<file path="src/rtl/vend_pkg.sv">
// Shared definitions for the vending controller and the display driver:
// state codes, product codes, price table and coin decode.
package vend_pkg;

  typedef enum logic [2:0] {
    S_RESET   = 3'd0,
    S_PRODSEL = 3'd1,
    S_AMTSEL  = 3'd2,
    S_DISP    = 3'd3,
    S_CHNG    = 3'd4,
    S_REFUND  = 3'd5,
    S_STOCK   = 3'd6
  } state_t;

  localparam logic [3:0] PROD_A = 4'hA;
  localparam logic [3:0] PROD_B = 4'hB;
  localparam logic [3:0] PROD_C = 4'hC;
  localparam logic [3:0] PROD_D = 4'hD;
  localparam logic [3:0] PROD_E = 4'hE;
  localparam int         NUM_PROD = 5;

  // Fixed price table; unknown codes price at 0.
  function automatic logic [3:0] prod_price(input logic [3:0] prod);
    case (prod)
      PROD_A:  return 4'd5;
      PROD_B:  return 4'd8;
      PROD_C:  return 4'd10;
      PROD_D:  return 4'd12;
      PROD_E:  return 4'd15;
      default: return 4'd0;
    endcase
  endfunction

  // Product rotation A->B->C->D->E->A; anything unexpected restarts at A.
  function automatic logic [3:0] prod_next(input logic [3:0] prod);
    case (prod)
      PROD_A:  return PROD_B;
      PROD_B:  return PROD_C;
      PROD_C:  return PROD_D;
      PROD_D:  return PROD_E;
      default: return PROD_A;
    endcase
  endfunction

  // Coin code to value: 00=1, 01=2, 10=5, 11=10.
  function automatic logic [3:0] coin_value(input logic [1:0] code);
    case (code)
      2'b00:   return 4'd1;
      2'b01:   return 4'd2;
      2'b10:   return 4'd5;
      default: return 4'd10;
    endcase
  endfunction

  // Credit addition saturating at 15 so the 4-bit display value never wraps.
  function automatic logic [3:0] money_add(input logic [3:0] a, input logic [3:0] b);
    logic [4:0] s;
    s = {1'b0, a} + {1'b0, b};
    return (s > 5'd15) ? 4'd15 : s[3:0];
  endfunction

endpackage

</file>
<file path="src/rtl/vend_timer.sv">
// Loadable down-counter shared by the dwell and idle-timeout uses.
// done is high during the cycle in which the count is 1, so a load of N
// makes the owning state exit exactly N edges after the load edge.
module vend_timer #(
  parameter int W = 4
) (
  input  logic         clk,
  input  logic         rst,
  input  logic         load,
  input  logic         clear,
  input  logic [W-1:0] load_val,
  output logic         done
);

  logic [W-1:0] r_cnt;

  // Count down to zero and park there; load wins over the decrement.
  always_ff @(posedge clk) begin
    if (rst || clear) r_cnt <= '0;
    else if (load)    r_cnt <= load_val;
    else if (r_cnt != '0) r_cnt <= r_cnt - 1'b1;
  end

  assign done = (r_cnt == W'(1));

endmodule

</file>
<file path="src/rtl/vend_ctrl.sv">
// Vending-machine control FSM feeding the seven-segment display driver.
// Holds state, selected product/price, credit, per-product stock and LEDs.
module vend_ctrl
  import vend_pkg::*;
#(
  parameter int STOCK_INIT = 3,
  parameter int DWELL      = 2000,
  parameter int TIMEOUT    = 10000
) (
  input  logic       clk_1ms,
  input  logic       rst,
  input  logic       btn_next,
  input  logic       btn_sel,
  input  logic       btn_cancel,
  input  logic       coin_valid,
  input  logic [1:0] coin_val,
  input  logic       restock,
  output logic [2:0] ps,
  output logic [3:0] CurrProd,
  output logic [3:0] CurrPrice,
  output logic [3:0] money,
  output logic [3:0] LED
);

  localparam int TMAX = (DWELL > TIMEOUT) ? DWELL : TIMEOUT;
  localparam int TW   = $clog2(TMAX + 1);

  state_t                     r_ps, w_ns;
  logic [3:0]                 r_prod, w_prod_nxt, r_price, r_money, w_money_nxt, r_led;
  logic [NUM_PROD-1:0][1:0]   r_stock;
  logic [3:0]                 w_off, w_coin_sum;
  logic [2:0]                 w_idx;
  logic                       w_prod_ok;
  logic [1:0]                 w_stock_cur;
  logic                       w_dec, w_restock;
  logic                       w_tmr_load, w_tmr_clear, w_tmr_done;
  logic [TW-1:0]              w_tmr_val;

  assign w_off       = r_prod - PROD_A;
  assign w_idx       = w_off[2:0];
  assign w_prod_ok   = (r_prod >= PROD_A) && (r_prod <= PROD_E);
  assign w_stock_cur = w_prod_ok ? r_stock[w_idx] : 2'd0;
  assign w_coin_sum  = money_add(r_money, coin_value(coin_val));

  vend_timer #(.W(TW)) u_timer (
    .clk      (clk_1ms),
    .rst      (rst),
    .load     (w_tmr_load),
    .clear    (w_tmr_clear),
    .load_val (w_tmr_val),
    .done     (w_tmr_done)
  );

  // Next-state, product, credit and stock-update decisions.
  always_comb begin
    w_ns        = r_ps;
    w_prod_nxt  = r_prod;
    w_money_nxt = r_money;
    w_dec       = 1'b0;
    w_restock   = 1'b0;
    case (r_ps)
      S_RESET: begin
        w_restock = restock;
        if (btn_sel) w_ns = S_PRODSEL;
      end
      S_PRODSEL: begin
        if (btn_cancel) w_ns = S_RESET;
        else if (btn_sel) begin
          if (w_stock_cur == 2'd0) w_ns = S_STOCK;
          else begin
            w_ns        = S_AMTSEL;
            w_money_nxt = '0;
          end
        end else if (btn_next) w_prod_nxt = prod_next(r_prod);
      end
      S_AMTSEL: begin
        // Cancel still credits a same-cycle coin and beats the vend.
        if (btn_cancel) begin
          w_money_nxt = coin_valid ? w_coin_sum : r_money;
          w_ns        = (w_money_nxt != '0) ? S_REFUND : S_RESET;
        end else if (coin_valid) begin
          w_money_nxt = w_coin_sum;
          if (w_coin_sum >= r_price) begin
            w_ns  = S_DISP;
            w_dec = 1'b1;
          end
        end else if (w_tmr_done) begin
          w_ns = (r_money != '0) ? S_REFUND : S_RESET;
        end
      end
      S_DISP:   if (w_tmr_done) w_ns = (r_money > r_price) ? S_CHNG : S_RESET;
      S_CHNG:   if (w_tmr_done) w_ns = S_RESET;
      S_REFUND: if (w_tmr_done) w_ns = S_RESET;
      S_STOCK:  if (w_tmr_done) w_ns = S_PRODSEL;
      default:  w_ns = S_RESET;
    endcase
    if (w_ns == S_RESET) w_money_nxt = '0;
  end

  // Timer arms on entry to a timed state and re-arms on every AmtSel coin.
  always_comb begin
    w_tmr_load  = ((w_ns != r_ps) &&
                   (w_ns inside {S_AMTSEL, S_DISP, S_CHNG, S_REFUND, S_STOCK})) ||
                  ((r_ps == S_AMTSEL) && (w_ns == S_AMTSEL) && coin_valid);
    w_tmr_val   = (w_ns == S_AMTSEL) ? TW'(TIMEOUT) : TW'(DWELL);
    w_tmr_clear = !w_tmr_load && (w_ns inside {S_RESET, S_PRODSEL});
  end

  // Registered state and display-facing outputs.
  always_ff @(posedge clk_1ms) begin
    if (rst) begin
      r_ps    <= S_RESET;
      r_prod  <= PROD_A;
      r_price <= prod_price(PROD_A);
      r_money <= '0;
      r_led   <= '0;
    end else begin
      r_ps    <= w_ns;
      r_prod  <= w_prod_nxt;
      r_price <= prod_price(w_prod_nxt);
      r_money <= w_money_nxt;
      r_led   <= {w_ns == S_STOCK, w_ns == S_REFUND, w_ns == S_CHNG, w_ns == S_DISP};
    end
  end

  // Per-product stock: refill in Reset, saturating decrement on each vend.
  always_ff @(posedge clk_1ms) begin
    if (rst || w_restock)
      r_stock <= {NUM_PROD{2'(STOCK_INIT)}};
    else if (w_dec && w_prod_ok && (w_stock_cur != 2'd0))
      r_stock[w_idx] <= w_stock_cur - 2'd1;
  end

  assign ps        = r_ps;
  assign CurrProd  = r_prod;
  assign CurrPrice = r_price;
  assign money     = r_money;
  assign LED       = r_led;

endmodule

</file>
<file path="config.mk">
export PLATFORM = ihp-sg13g2
export DESIGN_NAME = vend_ctrl
export DESIGN_NICKNAME = d
export VERILOG_FILES = /design/src/rtl/vend_pkg.sv /design/src/rtl/vend_timer.sv /design/src/rtl/vend_ctrl.sv
export SDC_FILE = /design/constraint.sdc
export NUM_CORES = 1
export LEC_CHECK = 0
export BUFFER_PORTS_ARGS = -buffer_cell sg13g2_buf_2
export CAP_MARGIN = 10
export CORE_MARGIN = 20
export CORE_UTILIZATION = 45
export CTS_CLUSTER_DIAMETER = 120
export DETAILED_ROUTE_END_ITERATION = 10
export PLACE_DENSITY = 0.67
export RECOVER_POWER = 100
export SLEW_MARGIN = 30
export SYNTH_ARGS = -nofsm -noshare
export SYNTH_HDL_FRONTEND = slang
export SYNTH_SLANG_ARGS = --single-unit
</file>
<file path="constraint.sdc">
create_clock -name clk_1ms -period 1.8 [get_ports clk_1ms]
set_input_delay 0.27 -clock clk_1ms [delete_from_list [all_inputs] [get_ports clk_1ms]]
set_output_delay 0.27 -clock clk_1ms [all_outputs]
set_load 0.02 [all_outputs]
</file>
==> run summary, run 1 <==
DRC violations left: 0
Synth Warn #: 1
post-synthesis register bit count: 43
CTS buffer count: 9
Max Fclk: 574 MHz
tap cells: 0
fin. max-slew vios: 0
synth top area cells: dfrbpq_1 (35%), a21oi_1 (4.7%), o21ai_1 (4.4%), nor2_1 (4.3%), nand2_1 (3.5%)
die area: 24000 sq um
clock network power share: 21.1%
Final Skew: 0.00667 ns
delay-heaviest family, CP: simple AND/OR/NAND/NOR gates
Max Cap Violations: 0
Synth Cell Area: 5940 sq um
Post-DRT Antenna Nets: 0
CP cell instances: buf_1 > nand2_1 > nor4_2 > nor4_1 > or4_2 > a221oi_1 > a21oi_2 > o21ai_1 > buf_8 > nor3_2
Bufs on Longest Clock Path: 2
row count: 29
switching share of power: 19.6%
sequential power share: 66.1%
Layout Cells excl Fill: 517
router iterations before antenna repair: 4
required time worst endpoint: 1.91 ns
total gr overflow: 0
status: finished clean
Leak: 385 nW
Least-Margin Pin Slew: 0.276 ns
H-tree depth: 3
Post-Syn Instances: 417
DR WL/cell: 21.5 microns
first-pass GRT wire length: 18000 microns
post-synth top area cell: dfrbpq_1
die width: 155 microns
crit share post-route: 96.8%
CTS tree: built
Post-Place Cells: 501
pin count of the biggest net entering global routing: 9
Post-synth top cells: dfrbpq_1 (43), nor2_1 (35), a21oi_1 (31), nand2_1 (29), o21ai_1 (29)
WP data arrival: 1.85 ns
vias in the first global route: 3131
# diodes: 0
layout net count: 523
Syn Area/Cell: 14.2 sq um
vias: 3089
antenna violations before repair: 0
worst vdd ir: 3.44 mV
Period minus WS final: 1.74 ns
CP bufs+invs: 2
Ports: 28
latest clock arrival within the worst-skew pair: 0.23 ns
core area: 12500 sq um
DR vias/cell: 5.97
Final Hold Fails: 0
most instantiated library cell after synthesis: dfrbpq_1
Pwr Density: 288 nW/um^2
Slew HR: 89.0%
clock-pin transition on the worst setup and hold timing paths: 0.04 ns
CP Max Fanout: 8
Synth top area share: 35.5%
element type at the critical path end: register
CP peak stage delay: 0.28 ns
max-fanout violation count: 0
Seq/Total Area, Yosys: 35.5%
die height: 155 microns
input/output buffers: 27
hold crit path type: in2reg
Top FF cell, synth: dfrbpq_1
Tot GR Track Use: 6.41%
Final HPWL DP: 8960 microns
Initial Util: 47.4%
share of cells above drive strength 1: 9.67%
Netlist cell types: 39
Iter 0 DRT Violations: 147
Finish-stage setup viols: 0
CP Class: reg2reg
Worst path slowest cell: or4_2
GP Congestion: 0.486
Syn-to-layout area delta: 12.7%
Pwr Total: 1.93 mW
Worst setup SP type: register
Logic pwr share: 12.8%
Sw Pwr: 0.377 mW
WL final: 11100 microns
Pint: 1.55 mW
Clock Tree Root: buf_4
# clock sinks: 43
## final timing paths
check | start | to | slack [ns] | cells after the start
max | money[1] | u_timer.r_cnt[0] | 0.06 | 10
min | rst | CurrProd[2] | 0.22 | 2
max reg2reg | money[1] | u_timer.r_cnt[0] | 0.06 | 10
min reg2reg | u_timer.r_cnt[12] | u_timer.r_cnt[12] | 0.36 | 2
## layer usage
layer,track usage (%),vias to the layer above,routed length [microns]
Metal5,0,-,0
Metal4,0,0,183
Metal3,10.7,51,5180
Metal2,15.5,1393,5750
Metal1,-,1645,-
## sequential cells by signal (all words and copies together) (netlist names)
signal and cells:
ps 3, r_stock 10, CurrPrice 4, LED 4
u_timer.r_cnt 14, money 4, CurrProd 4
## cell type report
cell class	instances	area, sq um
Sequential cell	43	2110
Fill cell	767	5830
Multi-Input combinational cell	323	3370
Clock inverter	5	27.2
Tie cell	43	312
Inverter	18	98.0
Timing Repair Buffer	76	639
Clock buffer	9	131
## worst reg2reg max path, delay by kind of cell (launching register included)
family / cells / stage delay [ns]
AND/OR/NAND/NOR: 5 / 0.70
AO/OA/AOI/OAI: 3 / 0.47
flip-flops: 1 / 0.24
buffers and inverters: 2 / 0.22
## kinds of logic after synthesis
group	synth area share, %
buffers and inverters	7.73
xor gates and xnor gates	1.96
AOI/OAI and AO/OA	17.3
muxes	4.65
DFF	35.5
and+or+nand+nor	32.7
other	0.122
## power groups by stage
stage	Sequential (mW)	Clock [mW]	Combinational (mW)
2_1_floorplan	1.29	0	0.197
3_3_place_gp	1.29	0	0.241
3_5_place_dp	1.29	0	0.243
4_1_cts	1.27	0.429	0.244
5_1_grt	1.27	0.460	0.273
6_report	1.27	0.407	0.247
## layout by cell type (no fill, tap or decap), types with 12 or more instances in the layout
master / n
buf_1: 58
tiehi: 43
dfrbpq_1: 40
nor2_1: 37
a21oi_1: 32
nand2_1: 29
o21ai_1: 29
nand2b_1: 23
inv_1: 23
nor2b_1: 18
nor3_1: 16
a21o_1: 15
nand3_1: 13
buf_2: 13
or2_1: 12
## what timing repair did
| item | in CTS | in global routing |
|---|---|---|
| hold buffers | 0 | 0 |
| endpoints found under the setup margin | 0 | 23 |
| setup buffers | 0 | 2 |
| gates resized for setup | 0 | 7 |
## through the flow
| step | hold WS [ns] | utilization, % | setup TNS, ns | setup WS [ns] | cell area, sq um |
|---|---|---|---|---|---|
| after global placement | 0.325 | 52.1 | 0 | 0.0289 | 6530 |
| after detailed placement | 0.343 | 52.1 | 0 | 0.00272 | 6530 |
| final | 0.223 | 53.4 | 0 | 0.0584 | 6690 |
| after CTS | 0.219 | 53.4 | 0 | 0.0572 | 6690 |
| after floorplan | 0.309 | - | 0 | 0.170 | 6240 |
| after global routing | 0.216 | 53.4 | -0.00676 | -0.00676 | 6690 |
Note: power is estimated with default switching activity, not from simulation.
==> inputs of run 2 (changes only) <==
Clock period 1.8 ns to 2.15 ns, I/O delays scaled along.
==> run 2 against run 1 <==
Cell count down 3.9%. Combinational power shrank 21%. Non-clock buffer count down 20. Via count down 1.5%. Register-to-register slack gained 0.15 ns. Setup slack better by 0.15 ns. First-iteration DRC count grew 27%. Hold slack better by 0.042 ns. Power shrank 17%. Fmax shrank 10%. Critical path depth down 1. Clock power is 16% lower. Critical path type unchanged. Highest routed layer is now Metal5.
==> run summary, run 2 (synthesized netlist as in run 1, its figures left out) <==
die area: 24000 sq um
antenna violations before repair: 0
Pwr Density: 248 nW/um^2
DR WL/cell: 22.2 microns
total gr overflow: 0
vias in the first global route: 2951
vias: 3044
CP cell instances: or4_1 > nor4_2 > a22oi_1 > or3_1 > a221oi_1 > a21oi_2 > o21ai_1 > buf_1 > a21oi_1
DRC violations left: 0
r2r setup slk: 0.21 ns
first-pass GRT wire length: 17700 microns
Largest Register: u_timer.r_cnt
top sig layer: Metal5
die width: 155 microns
tap cells: 0
post-cts resize count: 0
status: finished clean
Final HPWL DP: 8920 microns
Least-Margin Pin Slew: 0.380 ns
row count: 29
DR vias/cell: 6.12
element type at the critical path end: register
CP peak stage delay: 0.34 ns
worst reg2reg path depth: 9
hold path depth: 2
Place WS: 0.0970 ns
latest clock arrival within the worst-skew pair: 0.23 ns
layout net count: 503
Iter 0 DRT Violations: 187
Final Skew: 0.00720 ns
CP Max Fanout: 7
required time worst endpoint: 2.25 ns
Worst path slowest cell: nor4_2
crit share post-route: 90.3%
Max Cap Violations: 0
Tot GR Track Use: 6.39%
input/output buffers: 27
commonest non-fill, non-tap cell in the layout: buf_1
H-tree depth: 3
WL final: 11100 microns
Metal2 WL: 5550 microns
Leak: 394 nW
Final Hold Fails: 0
# diodes: 0
Clock Tree Root: buf_4
worst vdd ir: 2.52 mV
CTS buffer count: 9
WP data arrival: 2.04 ns
core area: 12500 sq um
Metal3 WL: 5210 microns
Layout Cells excl Fill: 497
Ports: 28
GP Congestion: 0.482
CP Class: reg2reg
hold endpoint: CurrProd[2]
biggest regs: u_timer.r_cnt x14, r_stock x10
# clock sinks: 43
Post-Place Cells: 483
Final WS setup: 0.209 ns
reg-to-reg endpoint: u_timer.r_cnt[12]
clock-pin transition on the worst setup and hold timing paths: 0.04 ns
Slew HR: 84.8%
Period minus WS final: 1.94 ns
final setup TNS: 0 ns
RSZ-0062 raised after global routing: false
reg2reg start: u_timer.r_cnt[1]
share of cells above drive strength 1: 6.64%
Setup Buffers After CTS: 0
pin count of the biggest net entering global routing: 9
router iterations before antenna repair: 4
Post-CTS Hold Buffers: 0
Initial Util: 47.4%
fin. max-slew vios: 0
hold crit path type: in2reg
CTS tree: built
Syn-to-layout area delta: 8.50%
die height: 155 microns
most frequent cells in the layout: buf_1 (48), dfrbpq_1 (43), tiehi (43), nor2_1 (36), a21oi_1 (32)
worst hold start: rst
Max Fclk: 515 MHz
WL Metal4: 276 microns
Post-DRT Antenna Nets: 0
Finish-stage setup viols: 0
Worst setup SP type: register
Fin Hold WS: 0.265 ns
max reg flops: 14
Bufs on Longest Clock Path: 2
max-fanout violation count: 0
==> run 2: worst max path at each step <==
stage                             end              from  cells past startpoint  slack, ns
CTS                  u_timer.r_cnt[1]  u_timer.r_cnt[1]                      9       0.19
detailed placement  u_timer.r_cnt[12]       coin_val[1]                     11        0.1
global placement     u_timer.r_cnt[0]       coin_val[0]                     11       0.17
finish              u_timer.r_cnt[12]  u_timer.r_cnt[1]                      9       0.21
floorplan            u_timer.r_cnt[0]       coin_val[1]                     10       0.51
global route                 money[0]  u_timer.r_cnt[1]                      8       0.05
==> run 2: metal layers <==
| metal | vias up | global-route usage (%) |
|---|---|---|
| Metal1 | 1608 | - |
| Metal4 | 2 | 0 |
| Metal5 | - | 0 |
| Metal3 | 62 | 10.6 |
| Metal2 | 1372 | 15.6 |
==> run 2: critical path, delay by kind of cell, from the launching register on <==
kind	cells	cell delay [ns]
flip-flops	1	0.22
buffers and inverters	1	0.19
AND/OR/NAND/NOR	3	0.83
AO/OA/AOI/OAI	5	0.58
==> run 2: per-stage QoR <==
stage / instance area, sq um / power (mW) / utilization (%)
after floorplan: 6240 / 1.24 / -
after global placement: 6340 / 1.27 / 50.6
after detailed placement: 6340 / 1.27 / 50.6
after CTS: 6490 / 1.61 / 51.9
after global routing: 6440 / 1.67 / 51.4
final: 6440 / 1.60 / 51.4
==> run 2: power breakdown <==
part           total, mW  switching (mW)  internal, mW
clock network      0.341           0.179         0.161
registers           1.06         0.00888          1.06
logic              0.194           0.124        0.0702
total               1.60           0.312          1.29
==> run 2: layout make-up <==
class                   instances  area [sq um]
inverters                      18          98.0
clock buffers                   9           131
multi-input cells             323          3350
tie cells                      43           312
flip-flops and latches         43          2110
repair buffers                 56           421
clock inverters                 5          27.2
fillers                       795          6080
